Note: the PDK is modified. The flow below ran on ASAP7 with modified .lib files, in which the cells' delays, pin capacitances and power were randomly rescaled. The results are therefore not those of the original ASAP7. The other PDK files (.lef, .gds, wire RC) are unchanged.

===== src/rtl/memory_arbiter_pkg.sv =====
// Shared types for the memory port B arbiter: FSM states, one-cycle strobes
// and the register reset values.
package memory_arbiter_pkg;

  localparam int STARVE_CNT_WIDTH = 4;

  typedef enum logic [2:0] {
    IDLE   = 3'd0,
    CPU_WR = 3'd1,
    CPU_RA = 3'd2,
    CPU_RD = 3'd3,
    DEV_WR = 3'd4,
    DEV_RA = 3'd5,
    DEV_RD = 3'd6
  } state_t;

  // Every flag here is high for exactly one cycle per access.
  typedef struct packed {
    logic write_enable;
    logic row_write;
    logic cpu_ack;
    logic dev_ack;
  } strobes_t;

  localparam state_t   STATE_DEFAULT   = IDLE;
  localparam strobes_t STROBES_DEFAULT = '0;

endpackage


===== src/rtl/memory_arbiter_fairness.sv =====
// Starvation counter and winner select for the port B arbiter; the device wins
// once the CPU has taken STARVE_LIMIT grants while the device was waiting.
module memory_arbiter_fairness
  import memory_arbiter_pkg::*;
#(
  parameter int STARVE_LIMIT = 4
) (
  input  logic clock,
  input  logic reset_n,
  input  logic cpu_req,
  input  logic dev_req,
  input  logic grant_event,
  output logic dev_wins
);

  localparam logic [STARVE_CNT_WIDTH-1:0] LIMIT = STARVE_CNT_WIDTH'(STARVE_LIMIT);

  logic [STARVE_CNT_WIDTH-1:0] starve_cnt;

  assign dev_wins = dev_req && (!cpu_req || starve_cnt == LIMIT);

  always_ff @(posedge clock or negedge reset_n) begin
    if (!reset_n) begin
      starve_cnt <= '0;
    end else if (grant_event) begin
      if (dev_wins)
        starve_cnt <= '0;
      else if (dev_req && starve_cnt < LIMIT)
        starve_cnt <= starve_cnt + 1'b1;
    end
  end

endmodule


===== src/rtl/memory_port_b_arbiter.sv =====
// Shares memory port B between CPU word accesses and device row transfers,
// with registered memory controls and one-shot acknowledges.
module memory_port_b_arbiter
  import memory_arbiter_pkg::*;
#(
  parameter int ADDR_WIDTH   = 16,
  parameter int DATA_WIDTH   = 16,
  parameter int ROW_WIDTH    = 256,
  parameter int STARVE_LIMIT = 4
) (
  input  logic                  clock,
  input  logic                  reset_n,
  input  logic                  cpu_req,
  input  logic                  cpu_write,
  input  logic [ADDR_WIDTH-1:0] cpu_addr,
  input  logic [DATA_WIDTH-1:0] cpu_data_in,
  output logic                  cpu_ack,
  output logic [DATA_WIDTH-1:0] cpu_data_out,
  input  logic                  dev_req,
  input  logic                  dev_write,
  input  logic [ADDR_WIDTH-1:0] dev_addr,
  input  logic [ROW_WIDTH-1:0]  dev_row_in,
  output logic                  dev_ack,
  output logic [ROW_WIDTH-1:0]  dev_row_out,
  output logic                  mem_write_enable,
  output logic                  mem_row_write,
  output logic [ADDR_WIDTH-1:0] mem_portB_address,
  output logic [DATA_WIDTH-1:0] mem_data_in,
  output logic [ROW_WIDTH-1:0]  mem_row_data,
  input  logic [DATA_WIDTH-1:0] mem_portB_out,
  input  logic [ROW_WIDTH-1:0]  mem_row_data_out,
  output logic                  busy
);

  state_t   state;
  strobes_t strobes;
  logic     grant_event;
  logic     dev_wins;

  assign grant_event = (state == IDLE) && (cpu_req || dev_req);
  assign busy        = (state != IDLE);

  assign mem_write_enable = strobes.write_enable;
  assign mem_row_write    = strobes.row_write;
  assign cpu_ack          = strobes.cpu_ack;
  assign dev_ack          = strobes.dev_ack;

  memory_arbiter_fairness #(
    .STARVE_LIMIT(STARVE_LIMIT)
  ) u_fairness (
    .clock      (clock),
    .reset_n    (reset_n),
    .cpu_req    (cpu_req),
    .dev_req    (dev_req),
    .grant_event(grant_event),
    .dev_wins   (dev_wins)
  );

  always_ff @(posedge clock or negedge reset_n) begin
    if (!reset_n) begin
      state             <= STATE_DEFAULT;
      strobes           <= STROBES_DEFAULT;
      mem_portB_address <= '0;
      mem_data_in       <= '0;
      mem_row_data      <= '0;
      cpu_data_out      <= '0;
      dev_row_out       <= '0;
    end else begin
      strobes <= STROBES_DEFAULT;
      case (state)
        IDLE: begin
          if (dev_wins) begin
            mem_portB_address <= dev_addr;
            if (dev_write) begin
              mem_row_data      <= dev_row_in;
              strobes.row_write <= 1'b1;
              strobes.dev_ack   <= 1'b1;
              state             <= DEV_WR;
            end else begin
              state <= DEV_RA;
            end
          end else if (cpu_req) begin
            mem_portB_address <= cpu_addr;
            if (cpu_write) begin
              mem_data_in          <= cpu_data_in;
              strobes.write_enable <= 1'b1;
              strobes.cpu_ack      <= 1'b1;
              state                <= CPU_WR;
            end else begin
              state <= CPU_RA;
            end
          end
        end
        // Read data becomes valid one cycle after the address, so capture here.
        CPU_RA: begin
          cpu_data_out    <= mem_portB_out;
          strobes.cpu_ack <= 1'b1;
          state           <= CPU_RD;
        end
        DEV_RA: begin
          dev_row_out     <= mem_row_data_out;
          strobes.dev_ack <= 1'b1;
          state           <= DEV_RD;
        end
        CPU_WR, CPU_RD, DEV_WR, DEV_RD: state <= IDLE;
        default: state <= IDLE;
      endcase
    end
  end

endmodule


===== config.mk =====
export PLATFORM = asap7
export DESIGN_NAME = memory_port_b_arbiter
export DESIGN_NICKNAME = d
export VERILOG_FILES = /design/src/rtl/memory_arbiter_pkg.sv /design/src/rtl/memory_arbiter_fairness.sv /design/src/rtl/memory_port_b_arbiter.sv
export SDC_FILE = /design/constraint.sdc
export NUM_CORES = 1
export LEC_CHECK = 0
export BC_NLDM_LIB_FILES = /design/modified/asap7sc7p5t_AO_RVT_FF_nldm_211120.lib /design/modified/asap7sc7p5t_INVBUF_RVT_FF_nldm_220122.lib /design/modified/asap7sc7p5t_OA_RVT_FF_nldm_211120.lib /design/modified/asap7sc7p5t_SIMPLE_RVT_FF_nldm_211120.lib /design/modified/asap7sc7p5t_SEQ_RVT_FF_nldm_220123.lib
export BUFFER_PORTS_ARGS = -buffer_cell BUFx2_ASAP7_75t_R
export CAP_MARGIN = 15
export CORE_AREA = 1 1 38.3 38.5
export CORNER = BC
export DETAILED_ROUTE_END_ITERATION = 7
export DIE_AREA = 0 0 39.3 39.5
export PLACE_DENSITY = 0.49
export REMOVE_ABC_BUFFERS = 1
export SETUP_SLACK_MARGIN = 5.0
export SLEW_MARGIN = 40
export SYNTH_ARGS = -nofsm -noshare
export SYNTH_HDL_FRONTEND = slang
export SYNTH_SLANG_ARGS = --single-unit

===== constraint.sdc =====
# times in ps, capacitances in fF
create_clock -name clock -period 320 [get_ports clock]
set_input_delay 64 -clock clock [delete_from_list [all_inputs] [get_ports clock]]
set_output_delay 64 -clock clock [all_outputs]
set_load 2 [all_outputs]

===== asap7_excerpts/config.mk =====
# Excerpt of asap7/config.mk
# The design's config.mk overrides what is set with ?=.
export DONT_USE_CELLS          = *x1p*_ASAP7* *xp*_ASAP7*
export DONT_USE_CELLS          += SDF* ICG*
export IO_PLACER_H             ?= M4
export IO_PLACER_V             ?= M5
export PLACE_DENSITY ?= 0.60
export MIN_ROUTING_LAYER       ?= M2
export MIN_CLK_ROUTING_LAYER   ?= M4
export MAX_ROUTING_LAYER       ?= M7

===== asap7_excerpts/tech.lef =====
# Excerpt of asap7/lef/asap7_tech_1x_201209.lef
LAYER M1
  TYPE ROUTING ;
  DIRECTION VERTICAL ;
  PITCH 0.036 ;
  WIDTH 0.018 ;
END M1
LAYER M2
  TYPE ROUTING ;
  DIRECTION HORIZONTAL ;
  WIDTH 0.018 ;
  PITCH 0.045 0.036 ;
END M2
LAYER M3
  TYPE ROUTING ;
  DIRECTION VERTICAL ;
  PITCH 0.036 ;
  WIDTH 0.018 ;
END M3
LAYER M4
  TYPE ROUTING ;
  DIRECTION HORIZONTAL ;
  PITCH 0.048 ;
  WIDTH 0.024 ;
END M4
LAYER M5
  TYPE ROUTING ;
  DIRECTION VERTICAL ;
  PITCH 0.048 ;
  WIDTH 0.024 ;
END M5
LAYER M6
  TYPE ROUTING ;
  DIRECTION HORIZONTAL ;
  PITCH 0.064 ;
  WIDTH 0.032 ;
END M6
LAYER M7
  TYPE ROUTING ;
  DIRECTION VERTICAL ;
  PITCH 0.064 ;
  WIDTH 0.032 ;
  TYPE ROUTING ;
  DIRECTION VERTICAL ;
END M7
# Excerpt of asap7/lef/asap7sc7p5t_28_R_1x_220121a.lef
SITE asap7sc7p5t
  CLASS CORE ;
  SIZE 0.054 BY 0.270 ;
END asap7sc7p5t

===== asap7_excerpts/setRC.tcl =====
# Excerpt of asap7/setRC.tcl
# Resistance in kohm and capacitance in fF, per um of wire. Final timing uses extracted values instead.
set_layer_rc -layer M2 -resistance 4.62311E-02 -capacitance 1.84542E-01
set_layer_rc -layer M3 -resistance 3.63251E-02 -capacitance 1.53955E-01
set_layer_rc -layer M4 -resistance 2.03083E-02 -capacitance 1.89434E-01
set_layer_rc -layer M5 -resistance 1.93005E-02 -capacitance 1.71593E-01
set_layer_rc -layer M6 -resistance 1.18619E-02 -capacitance 1.76146E-01
set_layer_rc -layer M7 -resistance 1.25311E-02 -capacitance 1.47030E-01
set_wire_rc -signal -resistance 3.23151E-02 -capacitance 1.73323E-01
set_wire_rc -clock -resistance 5.13971E-02 -capacitance 1.44549E-01

===== asap7_excerpts/modified/cells.lib =====
/* modified .lib: these are not the original PDK's values */
/* Excerpt of the modified library that the flow read. Cells: for some kinds of gate, the type with
   the most instances after synthesis of the first run. It also covers part of the worst setup path
   after layout of the first run. Some of that path's arcs have their delay table, with only the
   index points near the path's slews and loads. The other tables are samples, cut to their first
   index points. All files have the units and conditions of the first. Other cells, attributes and
   tables are omitted. */
/* /design/modified/asap7sc7p5t_AO_RVT_FF_nldm_211120.lib (modified) */
library (asap7sc7p5t_AO_RVT_FF_nldm_211120) {
  delay_model : table_lookup;
  capacitive_load_unit (1,ff);
  leakage_power_unit : "1pW";
  time_unit : "1ps";
  voltage_unit : "1V";
  nom_voltage : 0.77;
  lu_table_template (delay_template_7x7_x1) {
    variable_1 : input_net_transition;
    variable_2 : total_output_net_capacitance;
  }
  power_lut_template (power_template_7x7_x1) {
    variable_1 : input_transition_time;
    variable_2 : total_output_net_capacitance;
  }
  cell (AO21x1_ASAP7_75t_R) {
    area : 0.08748;
    leakage_power () {
      value : 116.461;
    }
    pin (Y) {
      direction : output;
      function : "(A1 * A2) + (B)";
      timing () {
        related_pin : "A2";
        timing_sense : positive_unate;
        timing_type : combinational;
        cell_fall (delay_template_7x7_x1) {
          index_1 ("20, 40, 80");
          index_2 ("0.72, 1.44");
          values ( \
            "30.2593, 34.0525", \
            "36.6246, 40.5266", \
            "45.8569, 49.9403" \
          );
        }
      }
      internal_power () {
        related_pin : "B";
        when : "(!A1 * !A2)";
        rise_power (power_template_7x7_x1) {
          index_1 ("5, 10, 20");
          index_2 ("0.72, 1.44");
          values ( \
            "0.0772291, 0.0808623", \
            "0.0735208, 0.0765105", \
            "0.0713496, 0.0740596" \
          );
        }
      }
    }
    pin (A1) {
      direction : input;
      capacitance : 0.452606;
    }
    pin (A2) {
      direction : input;
      capacitance : 0.462946;
    }
    pin (B) {
      direction : input;
      capacitance : 0.463158;
    }
  }
}
/* /design/modified/asap7sc7p5t_INVBUF_RVT_FF_nldm_220122.lib (modified) */
library (asap7sc7p5t_INVBUF_RVT_FF_nldm_211120) {
  lu_table_template (delay_template_7x7_x1) {
    variable_1 : input_net_transition;
    variable_2 : total_output_net_capacitance;
  }
  power_lut_template (power_template_7x7_x1) {
    variable_1 : input_transition_time;
    variable_2 : total_output_net_capacitance;
  }
  cell (BUFx12f_ASAP7_75t_R) {
    area : 0.26244;
    pin (Y) {
      direction : output;
      function : "A";
      timing () {
        related_pin : "A";
        timing_sense : positive_unate;
        timing_type : combinational;
        cell_fall (delay_template_7x7_x1) {
          index_1 ("5, 10, 20, 40, 80");
          index_2 ("23.04, 46.08");
          values ( \
            "23.6789, 30.9789", \
            "25.9556, 33.2079", \
            "30.2127, 37.4847", \
            "36.5795, 43.9782", \
            "45.5665, 53.1878" \
          );
        }
      }
    }
    pin (A) {
      direction : input;
      capacitance : 2.44564;
    }
  }
  cell (BUFx2_ASAP7_75t_R) {
    area : 0.0729;
    leakage_power () {
      value : 175.697;
    }
    pin (Y) {
      direction : output;
      function : "A";
    }
    pin (A) {
      direction : input;
      capacitance : 0.542419;
    }
  }
  cell (INVx1_ASAP7_75t_R) {
    area : 0.04374;
    leakage_power () {
      value : 43.3795;
    }
    pin (Y) {
      direction : output;
      function : "!A";
      timing () {
        related_pin : "A";
        timing_sense : negative_unate;
        timing_type : combinational;
        cell_rise (delay_template_7x7_x1) {
          index_1 ("5, 10");
          index_2 ("0.72, 1.44");
          values ( \
            "5.25102, 7.24765", \
            "6.74533, 8.94786" \
          );
        }
      }
      internal_power () {
        related_pin : "A";
        rise_power (power_template_7x7_x1) {
          index_1 ("5, 10");
          index_2 ("0.72, 1.44");
          values ( \
            "0.0936684, 0.0964698", \
            "0.0901866, 0.0918726" \
          );
        }
      }
    }
    pin (A) {
      direction : input;
      capacitance : 0.471764;
    }
  }
}
/* /design/modified/asap7sc7p5t_OA_RVT_FF_nldm_211120.lib (modified) */
library (asap7sc7p5t_OA_RVT_FF_nldm_211120) {
  lu_table_template (delay_template_7x7_x1) {
    variable_1 : input_net_transition;
    variable_2 : total_output_net_capacitance;
  }
  cell (OA21x2_ASAP7_75t_R) {
    area : 0.10206;
    leakage_power () {
      value : 191.797;
    }
    pin (Y) {
      direction : output;
      function : "(A1 * B) + (A2 * B)";
    }
    pin (A1) {
      direction : input;
      capacitance : 0.401932;
    }
    pin (A2) {
      direction : input;
      capacitance : 0.421519;
    }
    pin (B) {
      direction : input;
      capacitance : 0.413609;
    }
  }
  cell (OA31x2_ASAP7_75t_R) {
    area : 0.2187;
    pin (Y) {
      direction : output;
      function : "(A1 * B1) + (A2 * B1) + (A3 * B1)";
      timing () {
        related_pin : "A3";
        timing_sense : positive_unate;
        timing_type : combinational;
        cell_fall (delay_template_7x7_x1) {
          index_1 ("10, 20");
          index_2 ("1.44, 2.88, 5.76");
          values ( \
            "30.3229, 34.6132, 41.7331", \
            "34.9891, 39.2627, 46.3299" \
          );
        }
      }
    }
    pin (A1) {
      direction : input;
      capacitance : 0.634958;
    }
    pin (A2) {
      direction : input;
      capacitance : 0.637758;
    }
    pin (A3) {
      direction : input;
      capacitance : 0.753148;
    }
    pin (B1) {
      direction : input;
      capacitance : 0.361507;
    }
  }
}
/* /design/modified/asap7sc7p5t_SIMPLE_RVT_FF_nldm_211120.lib (modified) */
library (asap7sc7p5t_SIMPLE_RVT_FF_nldm_250407) {
  lu_table_template (delay_template_7x7) {
    variable_1 : input_net_transition;
    variable_2 : total_output_net_capacitance;
  }
  cell (AND2x2_ASAP7_75t_R) {
    area : 0.08748;
    cell_leakage_power : 257.718;
    leakage_power () {
      value : 257.718;
    }
    pin (Y) {
      direction : output;
      function : "(A * B)";
      timing () {
        related_pin : "A";
        timing_sense : positive_unate;
        timing_type : combinational;
        cell_rise (delay_template_7x7) {
          index_1 ("5, 10, 20");
          index_2 ("1.44, 2.88");
          values ( \
            "25.0683, 29.3607", \
            "26.7415, 31.0298", \
            "29.7277, 34.0387" \
          );
        }
      }
    }
    pin (A) {
      direction : input;
      capacitance : 0.486353;
    }
    pin (B) {
      direction : input;
      capacitance : 0.496229;
    }
  }
  cell (NAND2x1_ASAP7_75t_R) {
    area : 0.08748;
    cell_leakage_power : 137.283;
    leakage_power () {
      value : 137.283;
    }
    pin (Y) {
      direction : output;
      function : "(!A) + (!B)";
      timing () {
        related_pin : "B";
        timing_sense : negative_unate;
        timing_type : combinational;
        cell_fall (delay_template_7x7) {
          index_1 ("5, 10");
          index_2 ("0.72, 1.44, 2.88");
          values ( \
            "6.80669, 8.85692, 12.8195", \
            "8.32756, 10.7828, 14.829" \
          );
        }
      }
    }
    pin (A) {
      direction : input;
      capacitance : 0.884764;
    }
    pin (B) {
      direction : input;
      capacitance : 0.886051;
    }
  }
  cell (NOR2x1_ASAP7_75t_R) {
    area : 0.08748;
    cell_leakage_power : 65.5982;
    leakage_power () {
      value : 65.5982;
    }
    pin (Y) {
      direction : output;
      function : "(!A * !B)";
      timing () {
        related_pin : "A";
        timing_sense : negative_unate;
        timing_type : combinational;
        cell_rise (delay_template_7x7) {
          index_1 ("5, 10, 20");
          index_2 ("0.72, 1.44, 2.88");
          values ( \
            "10.6399, 13.6022, 19.3961", \
            "12.551, 15.6079, 21.4308", \
            "15.0132, 18.6578, 25.128" \
          );
        }
      }
    }
    pin (A) {
      direction : input;
      capacitance : 0.926024;
    }
    pin (B) {
      direction : input;
      capacitance : 0.938561;
    }
  }
  cell (OR2x2_ASAP7_75t_R) {
    area : 0.08748;
    cell_leakage_power : 224.278;
    leakage_power () {
      value : 224.278;
    }
    pin (Y) {
      direction : output;
      function : "(A) + (B)";
    }
    pin (A) {
      direction : input;
      capacitance : 0.396142;
    }
    pin (B) {
      direction : input;
      capacitance : 0.394709;
    }
  }
  cell (OR4x2_ASAP7_75t_R) {
    area : 0.11664;
    pin (Y) {
      direction : output;
      function : "(A) + (B) + (C) + (D)";
      timing () {
        related_pin : "D";
        timing_sense : positive_unate;
        timing_type : combinational;
        cell_fall (delay_template_7x7) {
          index_1 ("5, 10, 20");
          index_2 ("1.44, 2.88, 5.76");
          values ( \
            "58.7838, 64.8824, 74.6373", \
            "60.2854, 66.3819, 76.1287", \
            "63.0131, 69.1066, 78.8603" \
          );
        }
      }
    }
    pin (A) {
      direction : input;
      capacitance : 0.453298;
    }
    pin (B) {
      direction : input;
      capacitance : 0.423639;
    }
    pin (C) {
      direction : input;
      capacitance : 0.422061;
    }
    pin (D) {
      direction : input;
      capacitance : 0.434503;
    }
  }
  cell (TIEHIx1_ASAP7_75t_R) {
    area : 0.04374;
    cell_leakage_power : 1.7124;
    leakage_power () {
      value : 1.7124;
    }
    pin (H) {
      direction : output;
      function : "1";
    }
  }
}
/* /design/modified/asap7sc7p5t_SEQ_RVT_FF_nldm_220123.lib (modified) */
library (asap7sc7p5t_SEQ_RVT_FF_nldm_220123) {
  lu_table_template (delay_template_7x7) {
    variable_1 : input_net_transition;
    variable_2 : total_output_net_capacitance;
  }
  power_lut_template (passive_power_template_7x1) {
    variable_1 : input_transition_time;
  }
  cell (DFFASRHQNx1_ASAP7_75t_R) {
    area : 0.37908;
    leakage_power () {
      value : 490.024;
    }
    pin (QN) {
      direction : output;
      function : "IQN";
      timing () {
        related_pin : "CLK";
        timing_sense : non_unate;
        timing_type : rising_edge;
        cell_rise (delay_template_7x7) {
          index_1 ("5, 10, 20");
          index_2 ("0.72, 1.44, 2.88");
          values ( \
            "70.5628, 77.3088, 88.4433", \
            "73.4567, 80.2219, 91.3618", \
            "78.6286, 85.3946, 96.5335" \
          );
        }
      }
    }
    pin (CLK) {
      direction : input;
      capacitance : 0.372332;
      internal_power () {
        when : "(!D * !RESETN * !SETN * !QN)";
        rise_power (passive_power_template_7x1) {
          index_1 ("5, 10");
          values ( \
            "0.237495, 0.234059" \
          );
        }
      }
    }
    pin (D) {
      direction : input;
      capacitance : 0.461337;
    }
    pin (RESETN) {
      direction : input;
      capacitance : 0.594153;
    }
    pin (SETN) {
      direction : input;
      capacitance : 0.8617;
    }
    ff (IQN,IQNN) {
      clear : "!SETN";
      clocked_on : "CLK";
      next_state : "!D";
      preset : "!RESETN";
    }
  }
}

Results with the modified .lib:
---- The excerpt's cells in the synthesized netlist of the first run ----
instances and area
  library cell      count  area of all instances (sq um)
  INVx1             574    25.107
  DFFASRHQNx1       571    216.455
  AO21x1            402    35.167
  AND2x2            258    22.570
  BUFx2             182    13.268
  OA21x2            36     3.674
  NAND2x1           20     1.750
  NOR2x1            19     1.662
  OR2x2             5      0.437
  OA31x2            1      0.219
  OR4x2             1      0.117
  TIEHIx1           1      0.044
  other types (21)  479    53.334
  all cells         2549   373.802

---- Slew, load and delay along the final worst setup path of the first run ----
With extracted wires. A load is pins plus wire; the timer also models wire resistance, so a delay can differ from the table's value at that load.
start of the path
  path kind ............................... reg2reg
  launch clock arrival .................... 112.1 ps
arc by arc
  library cell  pins       edge in and out  input wire delay (ps)  input slew (ps)  fanout  load (fF)  arc delay (ps)
  DFFASRHQNx1   CLK to QN  rise to rise     0.0                    18.3             2       1.42       84.3
  BUFx3         A to Y     rise to rise     0.1                    34.5             1       1.14       25.3
  NAND2x1       B to Y     rise to fall     0.1                    9.3              1       0.84       8.5
  OA31x2        A3 to Y    fall to fall     0.1                    10.1             2       1.49       30.5
  OR4x2         D to Y     fall to fall     0.2                    16.7             2       3.37       69.7
  BUFx12f       A to Y     fall to fall     0.5                    32.6             13      24.14      28.0
  BUFx6f        A to Y     fall to fall     7.7                    34.6             1       2.63       27.2
  BUFx12f       A to Y     fall to fall     0.3                    9.3              41      28.18      20.9
  AO21x1        A2 to Y    fall to fall     19.9                   65.7             1       0.65       42.2
end of the path
  arrival time ............................ 477.4 ps
  data required time ...................... 424.8 ps
  slack ................................... -52.7 ps

Results with the modified .lib:
==> results of run 1 <==
[report_power, final]
part	total [mW]	switching (mW)	leakage (nW)	internal, mW
Clock	1.52	0.851	22.2	0.665
Sequential	3.44	0.310	166	3.13
Combinational	5.23	3.12	492	2.12
[final cells by class]
class,instances,area [µm²]
Tap cell,346,10.1
Timing Repair Buffer,2559,207
Sequential cell,571,216
Clock buffer,39,10.4
Clock inverter,18,1.81
Tie cell,571,25.0
Inverter,575,25.2
Multi-Input combinational cell,1194,117
Fill cell,7302,775
[cells by family (layout without fill, tap and decap cells)]
group	count (synthesis)	count (layout)	synth area share, %
AOI/OAI and AO/OA	624	624	16.4
other	1	571	0.0117
and+or+nand+nor	569	570	14.4
DFF	571	571	57.9
buffers and inverters	784	3191	11.3
[flip-flops by register name (all words and copies together) (netlist names)]
signal and count:
cpu_ack 1, cpu_data_out 16, dev_ack 1, dev_row_out 256, mem_data_in 16, mem_portB_address 16, mem_row_data 256, mem_row_write 1
mem_write_enable 1, state 3, u_fairness.starve_cnt 4
[metrics by stage]
stage          power (mW)  hold slack, ps  TNS (ps)
2_1_floorplan        6.38            31.7   -235797
3_3_place_gp         8.23            58.7     -6621
3_5_place_dp         8.23            58.2     -6742
4_1_cts              10.1           -27.8     -8769
5_1_grt              10.6          -0.203    -14792
6_report             10.2            5.89    -10877
[critical path: cells and delay by family (launching register included)]
family	cells	cell delay (ps)
buf+inv	4	101
flops	1	84
simple gates	2	78
compound gates	2	73
[final timing paths]
path	startpoint	end	slack, ps	depth (start not counted)
worst max-delay path	u_fairness.starve_cnt[1]	mem_row_data[251]	-53	8
worst min-delay path	dev_addr[7]	mem_portB_address[7]	6	5
worst max register to register	u_fairness.starve_cnt[1]	mem_row_data[251]	-53	8
worst min register to register	mem_portB_address[0]	mem_portB_address[0]	71	1
max in group asynchronous	reset_n	dev_row_out[96]	177	6
min in group asynchronous	reset_n	dev_row_out[229]	20	5
[synth_stat cells, drive strengths merged, types with 2 or more instances]
| library cell | number | area (µm²) |
|---|---|---|
| AND2 | 258 | 22.6 |
| AND3 | 3 | 0.379 |
| AND4 | 257 | 26.2 |
| AO21 | 532 | 48.4 |
| AO211 | 16 | 3.73 |
| AOI21 | 2 | 0.233 |
| AOI22 | 16 | 2.33 |
| BUF | 209 | 17.0 |
| DFFASRHQN | 571 | 216 |
| INV | 575 | 25.2 |
| NAND2 | 20 | 1.75 |
| NOR2 | 19 | 1.66 |
| OA21 | 36 | 3.67 |
| OAI21 | 17 | 1.98 |
| OR2 | 5 | 0.437 |
| OR3 | 2 | 0.175 |
| OR4 | 2 | 0.219 |
[repair_timing]
action,in CTS,in global routing
cloned,27,29
endpoints found under the setup margin,490,574
gates resized for setup,112,143
endpoints found under the hold margin,647,133
hold buffers,930,245
setup buffers,28,28
pin swaps,30,60
[metal layers]
metal	part of all wire, %	wire (µm)
M2	34	5280
M3	45	6850
M4	16	2480
M5	4.9	757
M6	0.0065	1
M7	0	0
==> impl_metrics.xml, run 1 <==
<?xml version="1.0" encoding="UTF-8"?>
<metrics>
  <group name="layout">
    <metric name="drive_above_1_share" unit="%">55.5</metric>
    <metric name="n_antenna_cell" unit="">0</metric>
    <metric name="leading_cell_types_in_the_layout_fill_and_taps_excluded" unit="">BUFx2_ASAP7_75t_R, INVx1_ASAP7_75t_R, DFFASRHQNx1_ASAP7_75t_R, TIEHIx1_ASAP7_75t_R, AO21x1_ASAP7_75t_R</metric>
    <metric name="layout-area-overhead-vs-synth" unit="%">64.1</metric>
    <metric name="final_common_cell" unit="">BUFx2_ASAP7_75t_R</metric>
    <metric name="final_util" unit="%">44.2</metric>
    <metric name="finish.net_count" unit="">6085</metric>
    <metric name="finalNonFillerCells" unit="">5873</metric>
    <metric name="final_cell_area" unit="µm²">613</metric>
  </group>
  <group name="placed_design">
    <metric name="place_ws" unit="ps">-31.7</metric>
    <metric name="io_buffers" unit="">1146</metric>
    <metric name="place_hpwl" unit="µm">11200</metric>
    <metric name="routabilityCongestion" unit="">0.596</metric>
    <metric name="place_inst" unit="">4533</metric>
    <metric name="placement.cell_area" unit="µm²">492</metric>
  </group>
  <group name="timing">
    <metric name="period_share" unit="%">116</metric>
    <metric name="setup_viol" unit="">425</metric>
    <metric name="rsz0062_at_grt" unit="">true</metric>
    <metric name="minimum_clock_period_after_layout" unit="ps">373</metric>
    <metric name="achievable-frequency" unit="MHz">2680</metric>
    <metric name="clock_skew" unit="ps">9.54</metric>
    <metric name="final-hold-violation-count" unit="">0</metric>
    <metric name="relSlewSlack" unit="%">41.9</metric>
    <metric name="postLayoutSetupSlackWorst" unit="ps">-52.7</metric>
    <metric name="worst_pin_slew" unit="ps">186</metric>
    <metric name="slew_viol_final" unit="">0</metric>
  </group>
  <group name="job">
    <metric name="maxCapViolations" unit="">0</metric>
  </group>
  <group name="drt">
    <metric name="drt-pass1-iter-count" unit="">5</metric>
    <metric name="detail-route-antenna-nets" unit="">0</metric>
    <metric name="dr_total_vias" unit="">37424</metric>
    <metric name="remaining_drc_errors" unit="">0</metric>
    <metric name="drt-initial-drc-count" unit="">868</metric>
    <metric name="detail_route.wirelength" unit="µm">15400</metric>
    <metric name="avgViaCountPerCell" unit="">6.37</metric>
    <metric name="wire_per_inst" unit="µm">2.62</metric>
  </group>
  <group name="clocking">
    <metric name="number_of_buffers_inserted_during_clock_tree_synthesis" unit="">31</metric>
    <metric name="clock_sinks" unit="">571</metric>
    <metric name="ctsRootBufferMaster" unit="">BUFx8_ASAP7_75t_R</metric>
    <metric name="htree_levels" unit="">1</metric>
    <metric name="cts_tree" unit="">built</metric>
    <metric name="clock_latency" unit="ps">112</metric>
    <metric name="clk_pin_slew" unit="ps">19</metric>
    <metric name="cts.path.max_buffers" unit="">3</metric>
  </group>
  <group name="worst_hold_path">
    <metric name="hold_path.class" unit="">in2reg</metric>
  </group>
  <group name="setup_path">
    <metric name="crit_path_end_kind" unit="">register</metric>
    <metric name="critPathMaxFanout" unit="">41</metric>
    <metric name="worstSetupPathType" unit="">reg2reg</metric>
    <metric name="arrival" unit="ps">477</metric>
    <metric name="cp_slowest_cell" unit="">DFFASRHQNx1_ASAP7_75t_R</metric>
    <metric name="critical-path-top-cell-by-count" unit="">BUFx12f_ASAP7_75t_R</metric>
    <metric name="startpoint_type" unit="">register</metric>
    <metric name="critPathRequiredTime" unit="ps">425</metric>
    <metric name="timing.critical_path.cells" unit="">BUFx3 -&gt; NAND2x1 -&gt; OA31x2 -&gt; OR4x2 -&gt; BUFx12f -&gt; BUFx6f -&gt; BUFx12f -&gt; AO21x1</metric>
    <metric name="critPathMaxStageDelay" unit="ps">84</metric>
  </group>
  <group name="synthesis">
    <metric name="async_flop_share" unit="%">100</metric>
    <metric name="ys_warns" unit="">1</metric>
    <metric name="synthCells" unit="">2549</metric>
    <metric name="dominantRegCellSynth" unit="">DFFASRHQNx1_ASAP7_75t_R</metric>
    <metric name="synthDistinctLibCells" unit="">33</metric>
    <metric name="seq_area_frac_synth" unit="%">57.9</metric>
    <metric name="synth.ff_latch_count" unit="">571</metric>
    <metric name="syn_area" unit="µm²">374</metric>
    <metric name="synthesis.area_per_instance" unit="µm²">0.147</metric>
  </group>
  <group name="run_status">
    <metric name="violations" unit="">setup timing</metric>
    <metric name="run_status" unit="">complete, but fails checks</metric>
  </group>
  <group name="global_routing">
    <metric name="gr-total-overflow" unit="">0</metric>
    <metric name="grt_max_degree" unit="">80</metric>
    <metric name="grt.m3_usage" unit="%">20.5</metric>
    <metric name="use_m2" unit="%">24.2</metric>
    <metric name="grt_pass1_wl" unit="µm">20900</metric>
    <metric name="grt_pass1_vias" unit="">31917</metric>
    <metric name="grt_use_m4" unit="%">6.52</metric>
    <metric name="globalRoute.busiestLayer" unit="">M2</metric>
    <metric name="grtUsageTotal" unit="%">11.1</metric>
  </group>
  <group name="floorplan">
    <metric name="top_level_ports" unit="">1147</metric>
    <metric name="initial_core_util" unit="%">26.9</metric>
    <metric name="dieArea" unit="mm²">0.00155</metric>
    <metric name="core-area" unit="mm²">0.00139</metric>
    <metric name="die_height" unit="µm">39.5</metric>
    <metric name="die_w" unit="µm">39.3</metric>
    <metric name="rows" unit="">138</metric>
  </group>
  <group name="pwr">
    <metric name="powerDensity" unit="mW/mm²">16600</metric>
    <metric name="vdd_drop_max" unit="mV">5.51</metric>
    <metric name="cellLeakagePower" unit="nW">680</metric>
  </group>
</metrics>
Note: power is estimated with default switching activity, not from simulation.
==> inputs of run 2 (changes only) <==
Clock period 320 ps to 340 ps, I/O delays scaled along.
Results with the modified .lib:
==> run 2 against run 1 <==
Net effect:
- the flow still finishes with violations (setup timing)
- cell area shrank 1.7%
- fmax rose by 2.7%
- critical path type unchanged
- register-to-register slack gained 30 ps
- critical path depth is 1 higher
- final cell count shrank 1.7%
- largest cell class unchanged
- sequential cell count stayed put
- non-clock buffer count is 102 lower
- sequential power down 5.8%
- total power is 5.8% lower
==> impl_metrics.xml, run 2 (synthesis results as in run 1) <==
<?xml version="1.0" encoding="UTF-8"?>
<metrics>
  <group name="layout">
    <metric name="final_common_cell" unit="">BUFx2_ASAP7_75t_R</metric>
    <metric name="layout-area-overhead-vs-synth" unit="%">61.3</metric>
    <metric name="layout_top_registers" unit="">dev_row_out x256, mem_row_data x256</metric>
    <metric name="n_antenna_cell" unit="">0</metric>
    <metric name="leading_cell_types_in_the_layout_fill_and_taps_excluded" unit="">BUFx2_ASAP7_75t_R, INVx1_ASAP7_75t_R, DFFASRHQNx1_ASAP7_75t_R, TIEHIx1_ASAP7_75t_R, AO21x1_ASAP7_75t_R</metric>
    <metric name="final_cell_area" unit="µm²">603</metric>
    <metric name="drive_above_1_share" unit="%">54.8</metric>
    <metric name="finalNonFillerCells" unit="">5772</metric>
    <metric name="finish.net_count" unit="">5984</metric>
  </group>
  <group name="global_routing">
    <metric name="grtUsageTotal" unit="%">11.1</metric>
    <metric name="grt.m3_usage" unit="%">20.7</metric>
    <metric name="globalRoute.busiestLayer" unit="">M2</metric>
    <metric name="use_m2" unit="%">24.2</metric>
    <metric name="gr-total-overflow" unit="">0</metric>
    <metric name="grt_pass1_wl" unit="µm">21000</metric>
    <metric name="grt_pass1_vias" unit="">32314</metric>
    <metric name="grt_use_m4" unit="%">6.60</metric>
    <metric name="grt_max_degree" unit="">101</metric>
  </group>
  <group name="timing">
    <metric name="worst_pin_slew" unit="ps">164</metric>
    <metric name="relSlewSlack" unit="%">48.7</metric>
    <metric name="achievable-frequency" unit="MHz">2760</metric>
    <metric name="setup_tns" unit="ps">-2815</metric>
    <metric name="clock_skew" unit="ps">9.15</metric>
    <metric name="rsz0062_at_grt" unit="">true</metric>
    <metric name="slew_viol_final" unit="">0</metric>
    <metric name="setup_viol" unit="">240</metric>
    <metric name="minimum_clock_period_after_layout" unit="ps">363</metric>
    <metric name="period_share" unit="%">107</metric>
    <metric name="final-hold-violation-count" unit="">0</metric>
    <metric name="postLayoutSetupSlackWorst" unit="ps">-22.8</metric>
  </group>
  <group name="worst_hold_path">
    <metric name="hold_path.class" unit="">in2reg</metric>
    <metric name="hold-path-cell-count" unit="">4</metric>
  </group>
  <group name="setup_path">
    <metric name="arrival" unit="ps">451</metric>
    <metric name="crit_path_end_kind" unit="">register</metric>
    <metric name="cp_slowest_cell" unit="">DFFASRHQNx1_ASAP7_75t_R</metric>
    <metric name="timing.critical_path.cells" unit="">BUFx3 -&gt; AND2x4 -&gt; AO31x2 -&gt; BUFx6f -&gt; BUFx6f -&gt; BUFx12f -&gt; BUFx12f -&gt; AND4x1 -&gt; AO21x2</metric>
    <metric name="worst_r2r_path_depth" unit="">9</metric>
    <metric name="critPathMaxStageDelay" unit="ps">84</metric>
    <metric name="startpoint_type" unit="">register</metric>
    <metric name="critPathMaxFanout" unit="">8</metric>
    <metric name="critPathRequiredTime" unit="ps">428</metric>
    <metric name="worstSetupPathType" unit="">reg2reg</metric>
  </group>
  <group name="floorplan">
    <metric name="die_height" unit="µm">39.5</metric>
    <metric name="rows" unit="">138</metric>
    <metric name="dieArea" unit="mm²">0.00155</metric>
    <metric name="top_level_ports" unit="">1147</metric>
    <metric name="core-area" unit="mm²">0.00139</metric>
    <metric name="die_w" unit="µm">39.3</metric>
    <metric name="initial_core_util" unit="%">26.9</metric>
  </group>
  <group name="clocking">
    <metric name="ctsRootBufferMaster" unit="">BUFx8_ASAP7_75t_R</metric>
    <metric name="number_of_buffers_inserted_during_clock_tree_synthesis" unit="">31</metric>
    <metric name="clock_sinks" unit="">571</metric>
    <metric name="htree_levels" unit="">1</metric>
    <metric name="clock_latency" unit="ps">112</metric>
    <metric name="cts.path.max_buffers" unit="">3</metric>
    <metric name="clk_pin_slew" unit="ps">19</metric>
    <metric name="cts_tree" unit="">built</metric>
  </group>
  <group name="placed_design">
    <metric name="routabilityCongestion" unit="">0.591</metric>
    <metric name="place_hpwl" unit="µm">11200</metric>
    <metric name="place_inst" unit="">4534</metric>
    <metric name="io_buffers" unit="">1146</metric>
    <metric name="placement.cell_area" unit="µm²">491</metric>
  </group>
  <group name="pwr">
    <metric name="power.combinational.fraction" unit="%">51.3</metric>
    <metric name="power.share.switching" unit="%">41.8</metric>
    <metric name="powerDensity" unit="mW/mm²">15900</metric>
    <metric name="clock_power_share" unit="%">15.0</metric>
    <metric name="cellLeakagePower" unit="nW">653</metric>
    <metric name="sequential_fraction_of_design_power" unit="%">33.8</metric>
    <metric name="switchingPower" unit="mW">4.01</metric>
    <metric name="vdd_drop_max" unit="mV">6.36</metric>
    <metric name="internal_power" unit="mW">5.58</metric>
  </group>
  <group name="drt">
    <metric name="wire_per_inst" unit="µm">2.65</metric>
    <metric name="dr_total_vias" unit="">37043</metric>
    <metric name="drt-pass1-iter-count" unit="">4</metric>
    <metric name="drt-initial-drc-count" unit="">655</metric>
    <metric name="detail-route-antenna-nets" unit="">0</metric>
    <metric name="avgViaCountPerCell" unit="">6.42</metric>
    <metric name="detail_route.wirelength" unit="µm">15300</metric>
    <metric name="remaining_drc_errors" unit="">0</metric>
  </group>
  <group name="run_status">
    <metric name="run_status" unit="">complete, but fails checks</metric>
    <metric name="violations" unit="">setup timing</metric>
  </group>
  <group name="job">
    <metric name="maxCapViolations" unit="">0</metric>
  </group>
</metrics>
[run 2: cell types whose count changed in the layout (fill, tap and decap cells not counted), moves of 2 or more]
cell | before | now
AND2x4_ASAP7_75t_R | 33 | 2
NAND2x2_ASAP7_75t_R | 0 | 2
CKINVDCx8_ASAP7_75t_R | 2 | 0
INVx1_ASAP7_75t_R | 577 | 573
BUFx12f_ASAP7_75t_R | 61 | 59
BUFx4f_ASAP7_75t_R | 25 | 13
BUFx3_ASAP7_75t_R | 75 | 73
NAND2x1_ASAP7_75t_R | 20 | 18
BUFx6f_ASAP7_75t_R | 76 | 68
BUFx2_ASAP7_75t_R | 2317 | 2241
AND2x2_ASAP7_75t_R | 224 | 255
[run 2: worst max-delay path: cells and delay by family, from the launching register on]
kind	cells	cell delay, ps
AOI/OAI and AO/OA	2	56
buffers and inverters	5	121
DFF	1	84
and+or+nand+nor	2	63
[run 2: path summary, 6_finish.rpt]
| kind | startpoint | endpoint | slack, ps |
|---|---|---|---|
| setup / recovery | u_fairness.starve_cnt[1] | mem_row_data[219] | -23 |
| hold / removal | dev_row_in[133] | mem_row_data[133] | 7 |
| setup reg to reg | u_fairness.starve_cnt[1] | mem_row_data[219] | -23 |
| hold reg to reg | dev_row_out[208] | dev_row_out[208] | 82 |
| max in group asynchronous | reset_n | dev_row_out[17] | 232 |
| min in group asynchronous | reset_n | dev_row_out[166] | 34 |
[run 2: cell type report]
| class | count | area [µm²] |
|---|---|---|
| fill | 7179 | 785 |
| sequential | 571 | 216 |
| timing repair buffer | 2457 | 198 |
| multi-input combinational | 1195 | 116 |
| inverter | 575 | 25.2 |
| tie | 571 | 25.0 |
| clock buffer | 43 | 10.9 |
| tap | 346 | 10.1 |
| clock inverter | 14 | 1.62 |
[run 2: metal layers]
| metal | vias up | wire, µm |
|---|---|---|
| M5 | 22 | 784 |
| M7 | - | 0 |
| M6 | 0 | 1 |
| M3 | 2922 | 6790 |
| M4 | 603 | 2460 |
| M1 | 13212 | - |
| M2 | 20284 | 5260 |
[run 2: repair_timing]
item	CTS	global route
setup buffers	21	14
pin swaps	126	39
hold endpoints to repair	679	132
gates cloned	34	16
hold buffers	930	169
setup endpoints to repair	305	345
[run 2: power by group through the flow]
| stage | logic, mW | clock network [mW] | registers [mW] |
|---|---|---|---|
| floorplan | 2.70 | 0 | 3.32 |
| global placement | 4.44 | 0 | 3.28 |
| detailed placement | 4.44 | 0 | 3.29 |
| CTS | 4.83 | 1.47 | 3.24 |
| global route | 5.19 | 1.53 | 3.29 |
| finish | 4.92 | 1.44 | 3.24 |
[run 2: metrics by stage]
step / hold slack [ps] / worst slack (ps) / power (mW) / util [%]
final: 7.24 / -22.8 / 9.60 / 43.4
after global routing: -0.153 / -31.0 / 10.0 / 43.4
after CTS: -24.6 / -22.1 / 9.54 / 42.1
after detailed placement: 70.8 / -9.69 / 7.73 / 35.4
after global placement: 70.3 / -9.26 / 7.72 / 35.4
after floorplan: 35.7 / -615 / 6.02 / -
==> inputs of run 3 (changes only) <==
==> constraint.sdc (replaced) <==
# times in ps, capacitances in fF
create_clock -name clock -period 340 [get_ports clock]
set_input_delay 17 -clock clock [delete_from_list [all_inputs] [get_ports clock]]
set_output_delay 17 -clock clock [all_outputs]
set_load 2 [all_outputs]
Results with the modified .lib:
==> run 3 against run 2 <==
Net effect:
- the flow finishes with violations (hold timing, setup timing)
- worst setup slack better by 5.2 ps
- hold slack worse by 31 ps
- first-iteration DRC count up 34%
- total power up 2.4%
- fmax up 1.4%
- cell area up 9.4%
- global-route usage down 0.30 points
- register-to-register slack better by 5 ps
- combinational power up 3%
- sequential share of layout area down 3.1 points
- utilization up 4.1 points
- largest power group unchanged
==> impl_metrics.xml, run 3 (synthesis results as in run 1) <==
<?xml version="1.0" encoding="UTF-8"?>
<metrics>
  <group name="pwr">
    <metric name="power.share.switching" unit="%">41.8</metric>
    <metric name="powerDensity" unit="mW/mm²">14900</metric>
    <metric name="cellLeakagePower" unit="nW">707</metric>
    <metric name="vdd_drop_max" unit="mV">4.98</metric>
    <metric name="internal_power" unit="mW">5.72</metric>
    <metric name="clock_power_share" unit="%">15.5</metric>
    <metric name="sequential_fraction_of_design_power" unit="%">33.1</metric>
    <metric name="switchingPower" unit="mW">4.11</metric>
    <metric name="p_total" unit="mW">9.83</metric>
    <metric name="power.combinational.fraction" unit="%">51.3</metric>
  </group>
  <group name="clocking">
    <metric name="clk_pin_slew" unit="ps">17</metric>
    <metric name="clock_sinks" unit="">571</metric>
    <metric name="cts_tree" unit="">built</metric>
    <metric name="number_of_buffers_inserted_during_clock_tree_synthesis" unit="">34</metric>
    <metric name="clock_latency" unit="ps">105</metric>
    <metric name="cts.path.max_buffers" unit="">3</metric>
    <metric name="ctsRootBufferMaster" unit="">BUFx8_ASAP7_75t_R</metric>
    <metric name="htree_levels" unit="">2</metric>
  </group>
  <group name="global_routing">
    <metric name="grt_max_degree" unit="">92</metric>
    <metric name="grt_pass1_wl" unit="µm">20400</metric>
    <metric name="grt_pass1_vias" unit="">31500</metric>
    <metric name="gr-total-overflow" unit="">0</metric>
    <metric name="grtUsageTotal" unit="%">10.8</metric>
  </group>
  <group name="floorplan">
    <metric name="top_level_ports" unit="">1147</metric>
    <metric name="die_w" unit="µm">39.3</metric>
    <metric name="initial_core_util" unit="%">26.9</metric>
    <metric name="rows" unit="">138</metric>
    <metric name="die_height" unit="µm">39.5</metric>
    <metric name="dieArea" unit="mm²">0.00155</metric>
    <metric name="core-area" unit="mm²">0.00139</metric>
  </group>
  <group name="setup_path">
    <metric name="critPathMaxStageDelay" unit="ps">89</metric>
    <metric name="arrival" unit="ps">432</metric>
    <metric name="startpoint_type" unit="">register</metric>
    <metric name="worstSetupPathType" unit="">reg2reg</metric>
    <metric name="crit_path_end_kind" unit="">register</metric>
    <metric name="critical-path-top-delay-family" unit="">flip-flops</metric>
    <metric name="worst_path_buffer_plus_inverter_count" unit="">2</metric>
    <metric name="critPathMaxFanout" unit="">29</metric>
    <metric name="cp_slowest_cell" unit="">DFFASRHQNx1_ASAP7_75t_R</metric>
    <metric name="timing.reg2reg.setup_slack" unit="ps">-18</metric>
    <metric name="critical-path-top-cell-by-count" unit="">BUFx12f_ASAP7_75t_R</metric>
    <metric name="critPathRequiredTime" unit="ps">415</metric>
    <metric name="timing.critical_path.cells" unit="">AND2x2 -&gt; AO31x2 -&gt; BUFx12f -&gt; BUFx12f -&gt; AND4x1 -&gt; AO21x2</metric>
  </group>
  <group name="timing">
    <metric name="slew_viol_final" unit="">0</metric>
    <metric name="relSlewSlack" unit="%">32.4</metric>
    <metric name="worst_pin_slew" unit="ps">216</metric>
    <metric name="final-hold-violation-count" unit="">136</metric>
    <metric name="rsz0062_at_grt" unit="">true</metric>
    <metric name="setup_viol" unit="">137</metric>
    <metric name="postLayoutSetupSlackWorst" unit="ps">-17.6</metric>
    <metric name="achievable-frequency" unit="MHz">2800</metric>
    <metric name="minimum_clock_period_after_layout" unit="ps">358</metric>
    <metric name="period_share" unit="%">105</metric>
    <metric name="hold_ws" unit="ps">-23.7</metric>
    <metric name="setup_tns" unit="ps">-604</metric>
    <metric name="clock_skew" unit="ps">9.10</metric>
  </group>
  <group name="drt">
    <metric name="detail-route-antenna-nets" unit="">0</metric>
    <metric name="remaining_drc_errors" unit="">0</metric>
    <metric name="dr_total_vias" unit="">41469</metric>
    <metric name="drt-pass1-iter-count" unit="">4</metric>
    <metric name="drt-initial-drc-count" unit="">879</metric>
    <metric name="avgViaCountPerCell" unit="">6.25</metric>
    <metric name="wire_per_inst" unit="µm">2.40</metric>
    <metric name="detail_route.wirelength" unit="µm">15900</metric>
  </group>
  <group name="placed_design">
    <metric name="place_inst" unit="">4507</metric>
    <metric name="place_hpwl" unit="µm">11100</metric>
    <metric name="place_ws" unit="ps">-3.45</metric>
    <metric name="io_buffers" unit="">1146</metric>
    <metric name="routabilityCongestion" unit="">0.593</metric>
    <metric name="placement.cell_area" unit="µm²">488</metric>
  </group>
  <group name="layout">
    <metric name="layout-area-overhead-vs-synth" unit="%">76.4</metric>
    <metric name="finalNonFillerCells" unit="">6640</metric>
    <metric name="n_antenna_cell" unit="">0</metric>
    <metric name="finish.net_count" unit="">6850</metric>
    <metric name="final_util" unit="%">47.5</metric>
    <metric name="leading_cell_types_in_the_layout_fill_and_taps_excluded" unit="">BUFx2_ASAP7_75t_R, INVx1_ASAP7_75t_R, DFFASRHQNx1_ASAP7_75t_R, TIEHIx1_ASAP7_75t_R, AO21x1_ASAP7_75t_R</metric>
    <metric name="drive_above_1_share" unit="%">60.9</metric>
    <metric name="final_common_cell" unit="">BUFx2_ASAP7_75t_R</metric>
    <metric name="layout_top_registers" unit="">dev_row_out x256, mem_row_data x256</metric>
    <metric name="final_cell_area" unit="µm²">660</metric>
  </group>
  <group name="job">
    <metric name="maxCapViolations" unit="">0</metric>
  </group>
  <group name="run_status">
    <metric name="run_status" unit="">complete, but fails checks</metric>
    <metric name="violations" unit="">hold timing, setup timing</metric>
  </group>
  <group name="worst_hold_path">
    <metric name="hold_path.class" unit="">in2reg</metric>
  </group>
</metrics>
## run 3: changes by cell type in the layout (fill, tap and decap cells not counted), moves of 7 or more
cell                 change
BUFx4f_ASAP7_75t_R       +7
BUFx12f_ASAP7_75t_R     -26
BUFx2_ASAP7_75t_R      +928
BUFx6f_ASAP7_75t_R      -29
BUFx3_ASAP7_75t_R       -11
## run 3: repair_timing
item / CTS / global route
setup endpoints to repair: 236 / 456
pin swaps: 24 / 34
setup buffers: 7 / 15
cloned: 7 / 16
hold endpoints to repair: 1138 / 571
gates resized for setup: 34 / 63
hold buffers: 918 / 1107
## run 3: final timing paths
check                                         start                     to  depth (start not counted)
max                        u_fairness.starve_cnt[0]      mem_row_data[141]                          6
min                                     cpu_addr[2]   mem_portB_address[2]                          6
max reg2reg                u_fairness.starve_cnt[0]      mem_row_data[141]                          6
min reg2reg                   mem_portB_address[15]  mem_portB_address[15]                          1
max in group asynchronous                   reset_n       mem_row_data[57]                         11
min in group asynchronous                   reset_n       dev_row_out[191]                          8
## run 3: cell type report
class | instances | area [µm²]
Timing Repair Buffer | 3319 | 253
Sequential cell | 571 | 216
Inverter | 575 | 25.2
Multi-Input combinational cell | 1196 | 116
Clock buffer | 50 | 12.7
Tie cell | 571 | 25.0
Fill cell | 6753 | 729
Tap cell | 346 | 10.1
Clock inverter | 12 | 1.05
## run 3: worst min-delay path, cell delays in order
cell,delay (ps)
BUFx2_ASAP7_75t_R,15
BUFx2_ASAP7_75t_R,18
BUFx2_ASAP7_75t_R,18
OAI21x1_ASAP7_75t_R,8
BUFx2_ASAP7_75t_R,18
AOI22x1_ASAP7_75t_R,11
## run 3: metal layers
layer | part of all wire (%) | vias to the layer above | global-route usage [%] | wire length (µm)
M5 | 4.6 | 12 | 3.71 | 733
M1 | - | 14947 | - | -
M6 | 0.025 | 0 | 0 | 4
M7 | 0 | - | 0 | 0
M4 | 17 | 641 | 6.68 | 2670
M3 | 45 | 3753 | 19.6 | 7220
M2 | 33 | 22116 | 23.8 | 5300
## run 3: power groups by stage
stage / Combinational [mW] / Sequential, mW / Clock (mW)
5_1_grt: 5.31 / 3.30 / 1.61
3_5_place_dp: 4.41 / 3.29 / 0
3_3_place_gp: 4.42 / 3.28 / 0
2_1_floorplan: 2.70 / 3.32 / 0
6_report: 5.05 / 3.26 / 1.53
4_1_cts: 4.72 / 3.25 / 1.55
